The PDK used here is ASAP7 with modified .lib files: the timing, capacitance and power values were changed, while the .lef, .gds and wire RC files are unchanged. All results below are for the modified .lib, and differ from what the original PDK gives.

**config.mk**
```make
export PLATFORM = asap7
export DESIGN_NAME = elev_controller
export DESIGN_NICKNAME = d
export VERILOG_FILES = /design/src/rtl/elev_pkg.sv /design/src/rtl/elev_req_scan.sv /design/src/rtl/elev_controller.sv
export SDC_FILE = /design/constraint.sdc
export NUM_CORES = 1
export LEC_CHECK = 0
export BC_NLDM_LIB_FILES = /design/modified/asap7sc7p5t_AO_RVT_FF_nldm_211120.lib /design/modified/asap7sc7p5t_INVBUF_RVT_FF_nldm_220122.lib /design/modified/asap7sc7p5t_OA_RVT_FF_nldm_211120.lib /design/modified/asap7sc7p5t_SIMPLE_RVT_FF_nldm_211120.lib /design/modified/asap7sc7p5t_SEQ_RVT_FF_nldm_220123.lib
export BUFFER_PORTS_ARGS = -buffer_cell BUFx2_ASAP7_75t_R
export CORE_MARGIN = 2
export CORE_UTILIZATION = 56
export CORNER = BC
export CTS_CLUSTER_SIZE = 40
export DETAILED_ROUTE_END_ITERATION = 8
export GPL_TIMING_DRIVEN = 1
export PLACE_DENSITY_LB_ADDON = 0.3
export SLEW_MARGIN = 5
export SYNTH_ARGS = -nofsm -noshare
export SYNTH_HDL_FRONTEND = slang
export SYNTH_SLANG_ARGS = --single-unit
```
**constraint.sdc**
```tcl
# times in ps, capacitances in fF
create_clock -name clk -period 355 [get_ports clk]
set_input_delay 71 -clock clk [delete_from_list [all_inputs] [get_ports clk]]
set_output_delay 71 -clock clk [all_outputs]
set_load 5 [all_outputs]
```
**src/rtl/elev_pkg.sv**
```systemverilog
// Shared types for the elevator controller, its car stage and benches.
package elev_pkg;

  typedef enum logic [1:0] {
    STOP       = 2'b00,
    DOWN_GOING = 2'b10,
    UP_GOING   = 2'b11
  } move_cmd_t;

  typedef enum logic [1:0] {
    IDLE,
    MOVE,
    SETTLE,
    DOOR
  } ctrl_st_t;

endpackage

```
**src/rtl/elev_req_scan.sv**
```systemverilog
// Combinational request scan: is there a call here, above or below the car.
module elev_req_scan #(
  parameter int NUM_FLOORS = 5,
  parameter int FLOOR_W    = 5
) (
  input  logic [NUM_FLOORS-1:0] pending,
  input  logic [FLOOR_W-1:0]    floor_cur,
  output logic                  here,
  output logic                  above,
  output logic                  below
);

  localparam logic [NUM_FLOORS-1:0] ALL_ONES = '1;
  localparam logic [NUM_FLOORS-1:0] BIT0     = NUM_FLOORS'(1);

  logic [NUM_FLOORS-1:0] here_mask;
  logic [NUM_FLOORS-1:0] at_or_above;
  logic [NUM_FLOORS-1:0] above_mask;
  logic [NUM_FLOORS-1:0] below_mask;

  // Shifts saturate to zero for out-of-range floors, so masks never wrap.
  always_comb begin
    here_mask   = BIT0 << floor_cur;
    at_or_above = ALL_ONES << floor_cur;
    above_mask  = at_or_above << 1;
    below_mask  = ~at_or_above;
    here        = |(pending & here_mask);
    above       = |(pending & above_mask);
    below       = |(pending & below_mask);
  end

endmodule

```
**src/rtl/elev_controller.sv**
```systemverilog
// Collective (SCAN) elevator scheduler: latches calls, picks direction and
// issues one-floor move pulses to the car stage, with door dwell handling.
module elev_controller
  import elev_pkg::*;
#(
  parameter int NUM_FLOORS    = 5,
  parameter int FLOOR_W       = 5,
  parameter int TRAVEL_CYCLES = 4,
  parameter int DWELL_CYCLES  = 10
) (
  input  logic                  clk,
  input  logic                  rst,
  input  logic [NUM_FLOORS-1:0] call_btn,
  input  logic [FLOOR_W-1:0]    floor_cur,
  output logic [1:0]            state,
  output logic [NUM_FLOORS-1:0] pending,
  output logic                  door_open,
  output logic                  dir_up,
  output logic                  fault
);

  localparam int TMR_MAX = (DWELL_CYCLES > TRAVEL_CYCLES) ? DWELL_CYCLES : TRAVEL_CYCLES;
  localparam int TMR_W   = $clog2(TMR_MAX);

  localparam logic [TMR_W-1:0]      TRAVEL_LOAD = TMR_W'(TRAVEL_CYCLES - 1);
  localparam logic [TMR_W-1:0]      DWELL_LOAD  = TMR_W'(DWELL_CYCLES - 1);
  localparam logic [FLOOR_W-1:0]    TOP_FLOOR   = FLOOR_W'(NUM_FLOORS - 1);
  localparam logic [NUM_FLOORS-1:0] BIT0        = NUM_FLOORS'(1);

  ctrl_st_t              st_q, st_d;
  move_cmd_t             cmd_q, cmd_d;
  logic [NUM_FLOORS-1:0] pend_q, pend_d;
  logic                  dir_q, dir_d;
  logic                  fault_q, fault_d;
  logic [TMR_W-1:0]      timer_q, timer_d;

  logic                  here, above, below;
  logic [NUM_FLOORS-1:0] floor_bit;
  logic                  at_top, at_bottom, bad_floor;
  logic                  clr_here;
  logic                  want_move, want_up;

  elev_req_scan #(
    .NUM_FLOORS (NUM_FLOORS),
    .FLOOR_W    (FLOOR_W)
  ) u_scan (
    .pending   (pend_q),
    .floor_cur (floor_cur),
    .here      (here),
    .above     (above),
    .below     (below)
  );

  always_comb begin
    floor_bit = BIT0 << floor_cur;
    at_top    = (floor_cur == TOP_FLOOR);
    at_bottom = (floor_cur == '0);
    bad_floor = (floor_cur > TOP_FLOOR);
  end

  always_comb begin
    st_d      = st_q;
    cmd_d     = STOP;
    dir_d     = dir_q;
    fault_d   = fault_q;
    timer_d   = timer_q;
    clr_here  = 1'b0;
    want_move = 1'b0;
    want_up   = dir_q;
    pend_d    = pend_q | call_btn;

    if (fault_q || bad_floor) begin
      fault_d = 1'b1;
      st_d    = IDLE;
      timer_d = '0;
      pend_d  = '0;
    end else begin
      unique case (st_q)
        IDLE: begin
          if (here) begin
            st_d     = DOOR;
            timer_d  = DWELL_LOAD;
            clr_here = 1'b1;
          end else if (above && (dir_q || !below)) begin
            want_move = 1'b1;
            want_up   = 1'b1;
          end else if (below) begin
            want_move = 1'b1;
            want_up   = 1'b0;
          end
        end
        MOVE: begin
          st_d    = SETTLE;
          timer_d = TRAVEL_LOAD;
        end
        SETTLE: begin
          if (timer_q != '0) begin
            timer_d = timer_q - TMR_W'(1);
          end else if (here) begin
            st_d     = DOOR;
            timer_d  = DWELL_LOAD;
            clr_here = 1'b1;
          end else if (dir_q ? above : below) begin
            want_move = 1'b1;
            want_up   = dir_q;
          end else if (dir_q ? below : above) begin
            want_move = 1'b1;
            want_up   = !dir_q;
          end else begin
            st_d = IDLE;
          end
        end
        DOOR: begin
          // A call at the open floor is absorbed and restarts the dwell.
          clr_here = 1'b1;
          if (|(call_btn & floor_bit)) begin
            timer_d = DWELL_LOAD;
          end else if (timer_q == '0) begin
            st_d = IDLE;
          end else begin
            timer_d = timer_q - TMR_W'(1);
          end
        end
        default: st_d = IDLE;
      endcase

      // A move past either end can only come from corrupt scan data: park instead.
      if (want_move) begin
        if (want_up ? at_top : at_bottom) begin
          st_d = IDLE;
        end else begin
          st_d  = MOVE;
          dir_d = want_up;
          cmd_d = want_up ? UP_GOING : DOWN_GOING;
        end
      end

      if (clr_here) begin
        pend_d = pend_d & ~floor_bit;
      end
    end
  end

  always_ff @(posedge clk) begin
    if (rst) begin
      st_q    <= IDLE;
      cmd_q   <= STOP;
      pend_q  <= '0;
      dir_q   <= 1'b1;
      fault_q <= 1'b0;
      timer_q <= '0;
    end else begin
      st_q    <= st_d;
      cmd_q   <= cmd_d;
      pend_q  <= pend_d;
      dir_q   <= dir_d;
      fault_q <= fault_d;
      timer_q <= timer_d;
    end
  end

  always_comb begin
    state     = cmd_q;
    pending   = pend_q;
    door_open = (st_q == DOOR);
    dir_up    = dir_q;
    fault     = fault_q;
  end

endmodule

```
**asap7_excerpts/config.mk**
```make
# Some lines of asap7/config.mk
# The design's config.mk overrides what is set with ?=.
export DONT_USE_CELLS          = *x1p*_ASAP7* *xp*_ASAP7*
export DONT_USE_CELLS          += SDF* ICG*
export IO_PLACER_H             ?= M4
export IO_PLACER_V             ?= M5
export MIN_ROUTING_LAYER       ?= M2
export MIN_CLK_ROUTING_LAYER   ?= M4
export MAX_ROUTING_LAYER       ?= M7
```
**asap7_excerpts/tech.lef**
```lef
# Some lines of asap7/lef/asap7_tech_1x_201209.lef
LAYER M2
  TYPE ROUTING ;
  DIRECTION HORIZONTAL ;
  WIDTH 0.018 ;
  PITCH 0.045 0.036 ;
END M2
LAYER M3
  TYPE ROUTING ;
  DIRECTION VERTICAL ;
  PITCH 0.036 ;
  WIDTH 0.018 ;
END M3
LAYER M4
  TYPE ROUTING ;
  DIRECTION HORIZONTAL ;
  PITCH 0.048 ;
  WIDTH 0.024 ;
END M4
LAYER M5
  TYPE ROUTING ;
  DIRECTION VERTICAL ;
  PITCH 0.048 ;
  WIDTH 0.024 ;
END M5
LAYER M6
  TYPE ROUTING ;
  DIRECTION HORIZONTAL ;
  PITCH 0.064 ;
  WIDTH 0.032 ;
END M6
LAYER M7
  TYPE ROUTING ;
  DIRECTION VERTICAL ;
  PITCH 0.064 ;
  WIDTH 0.032 ;
  TYPE ROUTING ;
  DIRECTION VERTICAL ;
END M7
# Some lines of asap7/lef/asap7sc7p5t_28_R_1x_220121a.lef
SITE asap7sc7p5t
  CLASS CORE ;
  SIZE 0.054 BY 0.270 ;
END asap7sc7p5t
```
**asap7_excerpts/setRC.tcl**
```tcl
# Some lines of asap7/setRC.tcl
# kohm/um and fF/um, for estimates until the routed wires are extracted.
set_layer_rc -layer M2 -resistance 4.62311E-02 -capacitance 1.84542E-01
set_layer_rc -layer M3 -resistance 3.63251E-02 -capacitance 1.53955E-01
set_layer_rc -layer M4 -resistance 2.03083E-02 -capacitance 1.89434E-01
set_layer_rc -layer M5 -resistance 1.93005E-02 -capacitance 1.71593E-01
set_layer_rc -layer M6 -resistance 1.18619E-02 -capacitance 1.76146E-01
set_layer_rc -layer M7 -resistance 1.25311E-02 -capacitance 1.47030E-01
set_wire_rc -signal -resistance 3.23151E-02 -capacitance 1.73323E-01
set_wire_rc -clock -resistance 5.13971E-02 -capacitance 1.44549E-01
```
**asap7_excerpts/modified/cells.lib**
```liberty
/* modified .lib: these are not the original PDK's values */
/* An excerpt, not the whole library; the values are the modified ones that the flow read. It holds,
   for a selection of cell families, the type with the most instances after synthesis. Some cells of
   the worst setup path after synthesis are included. Some of that path's arcs have their delay
   table, with only the index points near the path's slews and loads. Where several tables fit an
   arc's edges, the slowest sets its delay; tables that set no delay on this path are left out.
   Further tables are examples, with their first few index points only. All files have the units and
   conditions of the first. Everything else is left out. */
/* /design/modified/asap7sc7p5t_AO_RVT_FF_nldm_211120.lib (modified) */
library (asap7sc7p5t_AO_RVT_FF_nldm_211120) {
  delay_model : table_lookup;
  capacitive_load_unit (1,ff);
  leakage_power_unit : "1pW";
  time_unit : "1ps";
  voltage_unit : "1V";
  input_threshold_pct_fall : 50;
  input_threshold_pct_rise : 50;
  nom_voltage : 0.77;
  output_threshold_pct_fall : 50;
  output_threshold_pct_rise : 50;
  slew_lower_threshold_pct_fall : 10;
  slew_lower_threshold_pct_rise : 10;
  slew_upper_threshold_pct_fall : 90;
  slew_upper_threshold_pct_rise : 90;
  lu_table_template (delay_template_7x7_x1) {
    variable_1 : input_net_transition;
    variable_2 : total_output_net_capacitance;
  }
  cell (AO21x1_ASAP7_75t_R) {
    area : 0.08748;
    leakage_power () {
      value : 55.7703;
    }
    pin (Y) {
      direction : output;
      function : "(A1 * A2) + (B)";
    }
    pin (A1) {
      direction : input;
      capacitance : 0.465006;
      rise_capacitance : 0.465006;
      fall_capacitance : 0.458698;
    }
    pin (A2) {
      direction : input;
      capacitance : 0.47563;
      rise_capacitance : 0.47563;
      fall_capacitance : 0.475501;
    }
    pin (B) {
      direction : input;
      capacitance : 0.475847;
      rise_capacitance : 0.470113;
      fall_capacitance : 0.475847;
    }
  }
  cell (AO22x2_ASAP7_75t_R) {
    area : 0.1458;
    pin (Y) {
      direction : output;
      function : "(A1 * A2) + (B1 * B2)";
      timing () {
        related_pin : "A2";
        timing_sense : positive_unate;
        timing_type : combinational;
        when : "(A1 * !B1 * B2)";
        cell_fall (delay_template_7x7_x1) {
          index_1 ("20, 40");
          index_2 ("1.44, 2.88, 5.76");
          values ( \
            "23.1423, 25.7653, 30.112", \
            "27.0148, 29.7247, 34.1497" \
          );
        }
      }
    }
    pin (A1) {
      direction : input;
      capacitance : 0.429528;
      rise_capacitance : 0.429528;
      fall_capacitance : 0.42926;
    }
    pin (A2) {
      direction : input;
      capacitance : 0.466832;
      rise_capacitance : 0.461255;
      fall_capacitance : 0.466832;
    }
    pin (B1) {
      direction : input;
      capacitance : 0.457036;
      rise_capacitance : 0.457036;
      fall_capacitance : 0.451378;
    }
    pin (B2) {
      direction : input;
      capacitance : 0.486574;
      rise_capacitance : 0.486574;
      fall_capacitance : 0.486548;
    }
  }
}
/* /design/modified/asap7sc7p5t_INVBUF_RVT_FF_nldm_220122.lib (modified) */
library (asap7sc7p5t_INVBUF_RVT_FF_nldm_211120) {
  lu_table_template (delay_template_7x7_x1) {
    variable_1 : input_net_transition;
    variable_2 : total_output_net_capacitance;
  }
  power_lut_template (power_template_7x7_x1) {
    variable_1 : input_transition_time;
    variable_2 : total_output_net_capacitance;
  }
  cell (BUFx6f_ASAP7_75t_R) {
    area : 0.1458;
    leakage_power () {
      value : 268.758;
    }
    pin (Y) {
      direction : output;
      function : "A";
      timing () {
        related_pin : "A";
        timing_sense : positive_unate;
        timing_type : combinational;
        cell_fall (delay_template_7x7_x1) {
          index_1 ("5, 10, 20");
          index_2 ("2.88, 5.76, 11.52");
          values ( \
            "19.7089, 22.4652, 27.097", \
            "22.587, 25.3231, 29.9891", \
            "27.7846, 30.5631, 35.1436" \
          );
        }
      }
    }
    pin (A) {
      direction : input;
      capacitance : 1.34649;
      rise_capacitance : 1.34649;
      fall_capacitance : 1.34292;
    }
  }
  cell (INVx1_ASAP7_75t_R) {
    area : 0.04374;
    leakage_power () {
      value : 27.3976;
    }
    pin (Y) {
      direction : output;
      function : "!A";
      timing () {
        related_pin : "A";
        timing_sense : negative_unate;
        timing_type : combinational;
        cell_rise (delay_template_7x7_x1) {
          index_1 ("5, 10");
          index_2 ("0.72, 1.44");
          values ( \
            "9.06059, 12.5058", \
            "11.639, 15.4394" \
          );
        }
      }
      internal_power () {
        related_pin : "A";
        rise_power (power_template_7x7_x1) {
          index_1 ("5, 10, 20");
          index_2 ("0.72, 1.44");
          values ( \
            "0.0858627, 0.0884307", \
            "0.0826711, 0.0842166", \
            "0.0837859, 0.0843898" \
          );
        }
      }
    }
    pin (A) {
      direction : input;
      capacitance : 0.526461;
      rise_capacitance : 0.526432;
      fall_capacitance : 0.526461;
    }
  }
}
/* /design/modified/asap7sc7p5t_OA_RVT_FF_nldm_211120.lib (modified) */
library (asap7sc7p5t_OA_RVT_FF_nldm_211120) {
  lu_table_template (delay_template_7x7_x1) {
    variable_1 : input_net_transition;
    variable_2 : total_output_net_capacitance;
  }
  power_lut_template (power_template_7x7_x1) {
    variable_1 : input_transition_time;
    variable_2 : total_output_net_capacitance;
  }
  cell (OA211x2_ASAP7_75t_R) {
    area : 0.11664;
    leakage_power () {
      value : 136.239;
    }
    pin (Y) {
      direction : output;
      function : "(A1 * B * C) + (A2 * B * C)";
      timing () {
        related_pin : "A1";
        timing_sense : positive_unate;
        timing_type : combinational;
        cell_fall (delay_template_7x7_x1) {
          index_1 ("20, 40");
          index_2 ("1.44, 2.88, 5.76");
          values ( \
            "39.0721, 43.3267, 50.2568", \
            "45.3348, 49.6718, 56.6593" \
          );
        }
      }
      timing () {
        related_pin : "C";
        timing_sense : positive_unate;
        timing_type : combinational;
        when : "(A1 * A2 * B)";
        cell_fall (delay_template_7x7_x1) {
          index_1 ("5, 10, 20, 40");
          index_2 ("1.44, 2.88");
          values ( \
            "41.5299, 45.9736", \
            "43.866, 48.3301", \
            "48.8855, 53.3571", \
            "59.7404, 64.215" \
          );
        }
      }
      internal_power () {
        related_pin : "C";
        when : "(!A1 * A2 * B)";
        rise_power (power_template_7x7_x1) {
          index_1 ("5, 10");
          index_2 ("1.44, 2.88, 5.76");
          values ( \
            "0.157216, 0.161326, 0.167652", \
            "0.155758, 0.159729, 0.166109" \
          );
        }
      }
    }
    pin (A1) {
      direction : input;
      capacitance : 0.416698;
      rise_capacitance : 0.413212;
      fall_capacitance : 0.416698;
    }
    pin (A2) {
      direction : input;
      capacitance : 0.439223;
      rise_capacitance : 0.438952;
      fall_capacitance : 0.439223;
    }
    pin (B) {
      direction : input;
      capacitance : 0.336503;
      rise_capacitance : 0.336503;
      fall_capacitance : 0.331324;
    }
    pin (C) {
      direction : input;
      capacitance : 0.344391;
      rise_capacitance : 0.344391;
      fall_capacitance : 0.338139;
    }
  }
}
/* /design/modified/asap7sc7p5t_SIMPLE_RVT_FF_nldm_211120.lib (modified) */
library (asap7sc7p5t_SIMPLE_RVT_FF_nldm_250407) {
  lu_table_template (delay_template_7x7) {
    variable_1 : input_net_transition;
    variable_2 : total_output_net_capacitance;
  }
  cell (AND2x2_ASAP7_75t_R) {
    area : 0.08748;
    cell_leakage_power : 92.3034;
    leakage_power () {
      value : 92.3034;
    }
    pin (Y) {
      direction : output;
      function : "(A * B)";
      timing () {
        related_pin : "A";
        timing_sense : positive_unate;
        timing_type : combinational;
        cell_rise (delay_template_7x7) {
          index_1 ("5, 10, 20");
          index_2 ("1.44, 2.88");
          values ( \
            "17.2986, 20.2606", \
            "18.4532, 21.4124", \
            "20.5138, 23.4887" \
          );
        }
      }
    }
    pin (A) {
      direction : input;
      capacitance : 0.446766;
      rise_capacitance : 0.446766;
      fall_capacitance : 0.437846;
    }
    pin (B) {
      direction : input;
      capacitance : 0.455839;
      rise_capacitance : 0.45515;
      fall_capacitance : 0.455839;
    }
  }
  cell (NAND2x1_ASAP7_75t_R) {
    area : 0.08748;
    cell_leakage_power : 94.9296;
    leakage_power () {
      value : 94.9296;
    }
    pin (Y) {
      direction : output;
      function : "(!A) + (!B)";
      timing () {
        related_pin : "A";
        timing_sense : negative_unate;
        timing_type : combinational;
        cell_rise (delay_template_7x7) {
          index_1 ("5, 10");
          index_2 ("0.72, 1.44");
          values ( \
            "7.67739, 9.65963", \
            "9.30004, 11.2941" \
          );
        }
      }
    }
    pin (A) {
      direction : input;
      capacitance : 0.841604;
      rise_capacitance : 0.841604;
      fall_capacitance : 0.815342;
    }
    pin (B) {
      direction : input;
      capacitance : 0.842829;
      rise_capacitance : 0.841573;
      fall_capacitance : 0.842829;
    }
  }
  cell (NOR2x1_ASAP7_75t_R) {
    area : 0.08748;
    cell_leakage_power : 47.2491;
    leakage_power () {
      value : 47.2491;
    }
    pin (Y) {
      direction : output;
      function : "(!A * !B)";
      timing () {
        related_pin : "A";
        timing_sense : negative_unate;
        timing_type : combinational;
        cell_rise (delay_template_7x7) {
          index_1 ("5, 10, 20");
          index_2 ("0.72, 1.44");
          values ( \
            "11.5322, 14.743", \
            "13.6037, 16.9169", \
            "16.2724, 20.2227" \
          );
        }
      }
    }
    pin (A) {
      direction : input;
      capacitance : 1.01318;
      rise_capacitance : 0.979058;
      fall_capacitance : 1.01318;
    }
    pin (B) {
      direction : input;
      capacitance : 1.0269;
      rise_capacitance : 1.0269;
      fall_capacitance : 1.02507;
    }
  }
  cell (OR2x2_ASAP7_75t_R) {
    area : 0.08748;
    cell_leakage_power : 88.6432;
    leakage_power () {
      value : 88.6432;
    }
    pin (Y) {
      direction : output;
      function : "(A) + (B)";
    }
    pin (A) {
      direction : input;
      capacitance : 0.499484;
      rise_capacitance : 0.488515;
      fall_capacitance : 0.499484;
    }
    pin (B) {
      direction : input;
      capacitance : 0.497677;
      rise_capacitance : 0.497677;
      fall_capacitance : 0.49718;
    }
  }
  cell (OR4x1_ASAP7_75t_R) {
    area : 0.10206;
    pin (Y) {
      direction : output;
      function : "(A) + (B) + (C) + (D)";
      timing () {
        related_pin : "A";
        timing_sense : positive_unate;
        timing_type : combinational;
        cell_fall (delay_template_7x7) {
          index_1 ("10, 20");
          index_2 ("0.72, 1.44, 2.88");
          values ( \
            "30.9388, 34.8539, 41.2442", \
            "34.6172, 38.5133, 44.897" \
          );
        }
      }
    }
    pin (A) {
      direction : input;
      capacitance : 0.571529;
      rise_capacitance : 0.571529;
      fall_capacitance : 0.570181;
    }
    pin (B) {
      direction : input;
      capacitance : 0.533871;
      rise_capacitance : 0.523865;
      fall_capacitance : 0.533871;
    }
    pin (C) {
      direction : input;
      capacitance : 0.532731;
      rise_capacitance : 0.521709;
      fall_capacitance : 0.532731;
    }
    pin (D) {
      direction : input;
      capacitance : 0.548485;
      rise_capacitance : 0.536503;
      fall_capacitance : 0.548485;
    }
  }
  cell (OR5x1_ASAP7_75t_R) {
    area : 0.11664;
    pin (Y) {
      direction : output;
      function : "(A) + (B) + (C) + (D) + (E)";
      timing () {
        related_pin : "E";
        timing_sense : positive_unate;
        timing_type : combinational;
        cell_fall (delay_template_7x7) {
          index_1 ("5, 10, 20, 40");
          index_2 ("0.72, 1.44, 2.88");
          values ( \
            "42.8513, 47.1694, 54.1756", \
            "43.9877, 48.2951, 55.3161", \
            "45.9657, 50.2765, 57.2877", \
            "49.1994, 53.5303, 60.5487" \
          );
        }
      }
    }
    pin (A) {
      direction : input;
      capacitance : 0.493586;
      rise_capacitance : 0.493586;
      fall_capacitance : 0.491929;
    }
    pin (B) {
      direction : input;
      capacitance : 0.454556;
      rise_capacitance : 0.444643;
      fall_capacitance : 0.454556;
    }
    pin (C) {
      direction : input;
      capacitance : 0.452812;
      rise_capacitance : 0.442418;
      fall_capacitance : 0.452812;
    }
    pin (D) {
      direction : input;
      capacitance : 0.453166;
      rise_capacitance : 0.441964;
      fall_capacitance : 0.453166;
    }
    pin (E) {
      direction : input;
      capacitance : 0.488635;
      rise_capacitance : 0.47672;
      fall_capacitance : 0.488635;
    }
  }
  cell (XOR2x2_ASAP7_75t_R) {
    area : 0.16038;
    cell_leakage_power : 227.117;
    leakage_power () {
      value : 227.117;
    }
    pin (Y) {
      direction : output;
      function : "(A * !B) + (!A * B)";
      timing () {
        related_pin : "A";
        timing_sense : non_unate;
        timing_type : combinational;
        cell_rise (delay_template_7x7) {
          index_1 ("5, 10, 20");
          index_2 ("1.44, 2.88");
          values ( \
            "31.6857, 35.2319", \
            "33.6984, 37.2503", \
            "37.1988, 40.7537" \
          );
        }
      }
    }
    pin (A) {
      direction : input;
      capacitance : 0.955993;
      rise_capacitance : 0.88197;
      fall_capacitance : 0.955993;
    }
    pin (B) {
      direction : input;
      capacitance : 1.03847;
      rise_capacitance : 1.03847;
      fall_capacitance : 1.03219;
    }
  }
}
/* /design/modified/asap7sc7p5t_SEQ_RVT_FF_nldm_220123.lib (modified) */
library (asap7sc7p5t_SEQ_RVT_FF_nldm_220123) {
  lu_table_template (delay_template_7x7) {
    variable_1 : input_net_transition;
    variable_2 : total_output_net_capacitance;
  }
  power_lut_template (passive_power_template_7x1) {
    variable_1 : input_transition_time;
  }
  cell (DFFHQNx1_ASAP7_75t_R) {
    area : 0.2916;
    leakage_power () {
      value : 131.107;
    }
    pin (QN) {
      direction : output;
      function : "IQN";
      timing () {
        related_pin : "CLK";
        timing_sense : non_unate;
        timing_type : rising_edge;
        cell_rise (delay_template_7x7) {
          index_1 ("5, 10");
          index_2 ("0.72, 1.44, 2.88");
          values ( \
            "37.8055, 41.5365, 47.6368", \
            "39.5671, 43.2536, 49.3609" \
          );
        }
      }
    }
    pin (CLK) {
      direction : input;
      capacitance : 0.54289;
      rise_capacitance : 0.538147;
      fall_capacitance : 0.54289;
      internal_power () {
        when : "(!D * !QN)";
        fall_power (passive_power_template_7x1) {
          index_1 ("5, 10, 20");
          values ( \
            "0.627747, 0.62268, 0.61817" \
          );
        }
      }
    }
    pin (D) {
      direction : input;
      capacitance : 0.646204;
      rise_capacitance : 0.646204;
      fall_capacitance : 0.644026;
    }
    ff (IQN,IQNN) {
      clocked_on : "CLK";
      next_state : "!D";
    }
  }
}
```
Results with the modified .lib:
### Yosys cells after proc, flatten, opt, wreduce, memory -nomap -nowiden

Cells that the tools add are included.

* bits in registers: 15
* bits of input ports: 12
* output and inout port bits: 10
* word-level logic and storage cells: 91

* $add $sub $neg: 1
* magnitude comparators: 1
* equal/unequal tests: 11
* shifts and indexed selects: 2
* muxes and demuxes: 42
* bitwise logic cells: 11
* reductions and logical operators: 17

Operators with widths (count)
* $and 5x5->5: 5
* $mux 1: 24
* $reduce_or 5->1: 4
* $mux 2: 8
* $mux 4: 4
* $pmux 4 s4: 1
* $not 5->5: 2
* $ne 3x3->1 const B: 3
* $ne 4x4->1 const B: 2
* $pmux 2 s4: 1
* $reduce_and 6->1: 1
* $eq 5x3->1 const B: 1
* $gt 5x3->1 const B: 1
* $logic_not 5->1: 1
* $mux 5: 1
* $or 5x5->5: 1
* $shl 1x5->5 const A: 1
* $shl 5x5->5 const A: 1
* $eq 2x2->1 const B: 2
* $logic_not 4->1: 1
* $pmux 1 s2: 2
* $reduce_bool 4->1: 1
* $reduce_or 4->1: 1
* $sub 4x1->4 const B: 1
* other kinds (11): 15

### Depth between registers and ports, before layout

* word-level depth: 14
* gate-level depth with buffers: 8
* depth with buffers taken out: 6

### Modules after synthesis

Synthesis repeated with hierarchy kept, for this count alone.

* cells, all modules: 161
* area total of the unflattened synthesis: 17.904 sq um

Modules (own cells, without submodules)
* elev_controller: instances 1, cells an instance 135, area each 15.411 sq um
* elev_req_scan: instances 1, cells an instance 26, area each 2.493 sq um

### Worst setup path after synthesis

No wires, ideal clock.

* path type: input to register
* start: input floor_cur[0]
* end: register st_q[0]
* setup time: 9.0 ps
* data arrival time: 304.8 ps
* data required time: 346.0 ps
* setup slack: 41.1 ps
* cell stages on the path: 7
* path buffers: 2
* path through: BUFx6f > OR5x1 > AO22x2 > OR4x1 > OA211x2 > OA211x2 > BUFx6f

* word-level cells in the longest chain between the ends: 14
* elaborated cells between the ends (all ways): 52
* classes of those cells: order compare: 1; eq/ne: 7; shift: 2; mux: 26; bitwise: 5; reduce/logical: 11

Ends and longest elaborated chain
* start, declared: RTL line elev_controller.sv:14 `input logic [FLOOR_W-1:0] floor_cur,`
* branches (longest 14 deep; another with $shl 5x5->5)
* end signal, assigned: RTL line elev_controller.sv:153 `st_q <= st_d;`
* end, declared: RTL line elev_controller.sv:30 `ctrl_st_t st_q, st_d;`

Several ways; the timed one is not identified. The select of a mux whose other input is x is not followed.
A chain may end at the register's enable or synchronous reset.

### Final worst setup path

* start: register st_q[1]
* end: output door_open

* word-level cells in the longest chain between the ends: 1

Ends and longest elaborated chain
* $eq 2x2->1: RTL line elev_controller.sv:165 `door_open = (st_q == DOOR);`
* end, declared: RTL line elev_controller.sv:17 `output logic door_open,`

No other way between the ends.

### Cells and area after synthesis, for the excerpt's cell types

Instances and area
* INVx1: count 22, area of all instances 0.962 sq um
* DFFHQNx1: count 15, area of all instances 4.374 sq um
* NOR2x1: count 8, area of all instances 0.700 sq um
* OA211x2: count 7, area of all instances 0.816 sq um
* AND2x2: count 7, area of all instances 0.612 sq um
* NAND2x1: count 7, area of all instances 0.612 sq um
* OR2x2: count 7, area of all instances 0.612 sq um
* OR4x1: count 6, area of all instances 0.612 sq um
* AO21x1: count 6, area of all instances 0.525 sq um
* BUFx6f: count 5, area of all instances 0.729 sq um
* OR5x1: count 2, area of all instances 0.233 sq um
* XOR2x2: count 1, area of all instances 0.160 sq um
* AO22x2: count 1, area of all instances 0.146 sq um
* types not in the excerpt (18): count 49, area of all instances 6.182 sq um
* total: count 143, area of all instances 17.277 sq um

### Cell delays on the worst setup path before layout

No wires, ideal clock.

* path type: input to register
* arrival at the input port: 71.0 ps

Arc by arc
* BUFx6f: pins A to Y, transitions fall to fall, input slew 0.0 ps, output load 6.36 fF, cell delay 20.1 ps
* OR5x1: pins E to Y, transitions fall to fall, input slew 14.8 ps, output load 1.44 fF, cell delay 49.2 ps
* AO22x2: pins A2 to Y, transitions fall to fall, input slew 20.8 ps, output load 1.90 fF, cell delay 24.1 ps
* OR4x1: pins A to Y, transitions fall to fall, input slew 11.2 ps, output load 0.34 fF, cell delay 29.3 ps
* OA211x2: pins C to Y, transitions fall to fall, input slew 10.8 ps, output load 2.57 fF, cell delay 47.7 ps
* OA211x2: pins A1 to Y, transitions fall to fall, input slew 21.6 ps, output load 1.34 fF, cell delay 39.3 ps
* BUFx6f: pins A to Y, transitions fall to fall, input slew 16.9 ps, output load 0.64 fF, cell delay 24.0 ps

* data arrival time: 304.8 ps
* data required time: 346.0 ps
* setup slack: 41.1 ps

Results with the modified .lib:
==> flow_summary.ini <==
[die]
die_width_um = 9.55
std_cell_core_area_um2 = 28.0
design.die.area_um2 = 91.3
initial_core_util = 0.617
row_count = 19
die_span_in_y_um = 9.55
design.portCount = 22

[grt]
grt_remaining_overflow = 0
grt.total_usage = 0.0460
grt_start_max_net_pins = 13
first_global_vias = 1242
first_pass_grt_wire_length_um = 553

[critical_path]
worst-endpoint-required_ps = 284
critPathCaptureType = primary output
path_max_fanout = 9
reg2reg_setup_slack_ps = 94
criticalPathCategory = flip-flop to primary output
cp-start-kind = flip-flop
arrival_ps = 235

[drt]
antenna_violating_nets_post_route = 0
length_of_the_first_detailed_routing_pass_in_iterations = 3
detailedRoute.firstIterationViolations = 36
route.vias.total = 1293
postRouteWirelength_um = 339
drt-wirelength-per-cell_um = 1.71
drc = 0
detail_route.vias_per_cell = 6.53

[synthesis]
synth_top_cell_by_area = DFFHQNx1_ASAP7_75t_R
most_common_cell_in_the_synthesized_netlist = INVx1_ASAP7_75t_R
synthesis.nets = 155
commonest_cells_in_the_netlist = INVx1_ASAP7_75t_R (22), DFFHQNx1_ASAP7_75t_R (15), NOR2x1_ASAP7_75t_R (8)
synth-main-ff-cell = DFFHQNx1_ASAP7_75t_R
post_synth_instance_area_um2 = 17.3
synth_top_cells_by_area = DFFHQNx1_ASAP7_75t_R (25%), INVx1_ASAP7_75t_R (5.6%), AOI221x1_ASAP7_75t_R (4.7%), OA211x2_ASAP7_75t_R (4.7%), NOR3x1_ASAP7_75t_R (4.6%)
yosys_warnings = 1
synth_seq_area_share = 0.253
yosys_register_bits = 15
share_of_the_synthesized_area_in_the_top_cell_type = 0.253
ys_async_sr_fraction = 0
netlist_instances = 143
synth.lib_cells_used.distinct = 31
per_instance_average_area_after_synthesis_um2 = 0.121

[clock_tree]
clock_tree.htree_level_count = 1
clk_transition_reported_paths_ps = 36
clk_path_buf_depth = 2
cts_root_buf = BUFx2_ASAP7_75t_R
post_cts_resize_count = 0
clock-sinks = 15
cts_tree = built
cts_hold_repair.buffers = 0
number_of_buffers_created_by_cts = 3
insertion_delay_ps = 57
post-cts-setup-buffers = 0

[sta]
finalMaxSlewViolations = 0
max-slew-margin-rel = 0.789
timing.final.setup_violations = 0
setup_tns_ps = 0
finalClockSkew_ps = 3.39
hold_violations = 0
setup_repair_after_global_routing_missed_its_margin = false
fmax_mhz = 3270
worstMarginPinSlew_ps = 67.5
final.period_utilization = 0.861
fin_crit_ps = 306

[placed_design]
gp_routability_congestion = 0.502
place_inst = 194
port-buffer-count = 21
dp_hpwl_um = 280

[cells_and_area]
final_nets = 173
post_layout_nonfiller_instances = 198
n_antenna_cell = 0
drive_above_1_share = 0.375
areaGrowthSynthToFinish_pct = 11.6

[power]
intPower_w = 0.0000698
pwr-share-seq = 0.531
comb_power_share = 0.172
power_frac_clock = 0.297
vdd_drop_max_mv = 3.42
pwr_density_cell_nw_per_um2 = 5460
leakage_nw = 11.1
total_switching_power_w = 0.0000354
fraction_of_power_spent_switching_nets = 0.337

[outcome]
run_status = complete, no violations

[run]
drv_cap = 0

[worst_hold_path]
hold_class = input port to flip-flop
[cell families after synthesis]
group	Yosys count	share of synthesized area
simple gates	55	0.313
compound gates	40	0.305
buf+inv	32	0.119
flops	15	0.253
xor+xnor	1	0.00928
[area by class of cell]
class	instances	area [µm²]
Multi-Input combinational cell	96	10.8
Fill cell	160	8.70
Sequential cell	15	4.37
Timing Repair Buffer	22	1.62
Tap cell	38	1.11
Inverter	23	1.04
Clock buffer	3	0.219
Clock inverter	1	0.0729
[final timing paths]
check | startpoint | to | cells after the start
max reg2reg | timer_q[0] | pending[4] | 5
min | rst | fault | 2
min reg2reg | pending[1] | pending[1] | 1
max | st_q[1] | door_open | 3
[power by group through the flow]
stage               clock (W)  combinational (W)  sequential [W]
finish              0.0000313          0.0000180       0.0000559
global route        0.0000342          0.0000191       0.0000560
CTS                 0.0000323          0.0000181       0.0000559
detailed placement          0          0.0000180       0.0000579
global placement            0          0.0000176       0.0000579
floorplan                   0          0.0000132       0.0000578
[worst max-delay path: stages, from the launching register on]
cell,delay (ps)
DFFHQNx1_ASAP7_75t_R,68
OR2x2_ASAP7_75t_R,43
INVx1_ASAP7_75t_R,23
BUFx2_ASAP7_75t_R,41
[routing by layer]
metal	wire length, µm	GRT usage
M3	160	0.0900
M6	0	0
M4	32	0.0231
M5	9	0.00871
M2	135	0.101
M7	0	0
[cells in the final DEF (no fill, tap or decap)]
| master | count |
|---|---|
| AO32x1_ASAP7_75t_R | 2 |
| NOR2x1_ASAP7_75t_R | 8 |
| OR2x4_ASAP7_75t_R | 1 |
| AOI221x1_ASAP7_75t_R | 4 |
| OA211x2_ASAP7_75t_R | 7 |
| OAI21x1_ASAP7_75t_R | 4 |
| OA31x2_ASAP7_75t_R | 1 |
| AO31x2_ASAP7_75t_R | 1 |
| AOI21x1_ASAP7_75t_R | 5 |
| AND3x1_ASAP7_75t_R | 4 |
| AO21x1_ASAP7_75t_R | 6 |
| DFFHQNx1_ASAP7_75t_R | 15 |
| OR3x2_ASAP7_75t_R | 1 |
| INVx3_ASAP7_75t_R | 2 |
| BUFx3_ASAP7_75t_R | 1 |
| AO22x2_ASAP7_75t_R | 1 |
| OR4x1_ASAP7_75t_R | 6 |
| AO211x2_ASAP7_75t_R | 1 |
| AND4x1_ASAP7_75t_R | 3 |
| OR5x1_ASAP7_75t_R | 2 |
| AND2x2_ASAP7_75t_R | 7 |
| XOR2x2_ASAP7_75t_R | 1 |
| OR3x1_ASAP7_75t_R | 4 |
| OR2x2_ASAP7_75t_R | 7 |
| OA21x2_ASAP7_75t_R | 5 |
| BUFx2_ASAP7_75t_R | 24 |
| NOR3x1_ASAP7_75t_R | 5 |
| NAND2x1_ASAP7_75t_R | 7 |
| INVx1_ASAP7_75t_R | 22 |
| AOI211x1_ASAP7_75t_R | 2 |
| AO221x1_ASAP7_75t_R | 1 |
[registers in the layout, summed over array words and instances, names as in the netlist]
name / cells
st_q: 2
pending: 5
state: 2
fault: 1
dir_up: 1
timer_q: 4
[metrics by stage]
| stage | cell area, µm² | hold slack [ps] | setup slack, ps | total power, W | util |
|---|---|---|---|---|---|
| global placement | 19.0 | 53.9 | 23.7 | 0.0000755 | 0.678 |
| floorplan | 17.3 | 49.8 | 41.1 | 0.0000710 | - |
| global route | 19.3 | 33.3 | 41.2 | 0.000109 | 0.689 |
| finish | 19.3 | 35.4 | 49.4 | 0.000105 | 0.689 |
| CTS | 19.3 | 34.7 | 49.2 | 0.000106 | 0.689 |
| detailed placement | 19.0 | 54.3 | 20.4 | 0.0000759 | 0.678 |
(Power assumes the default switching activity.)
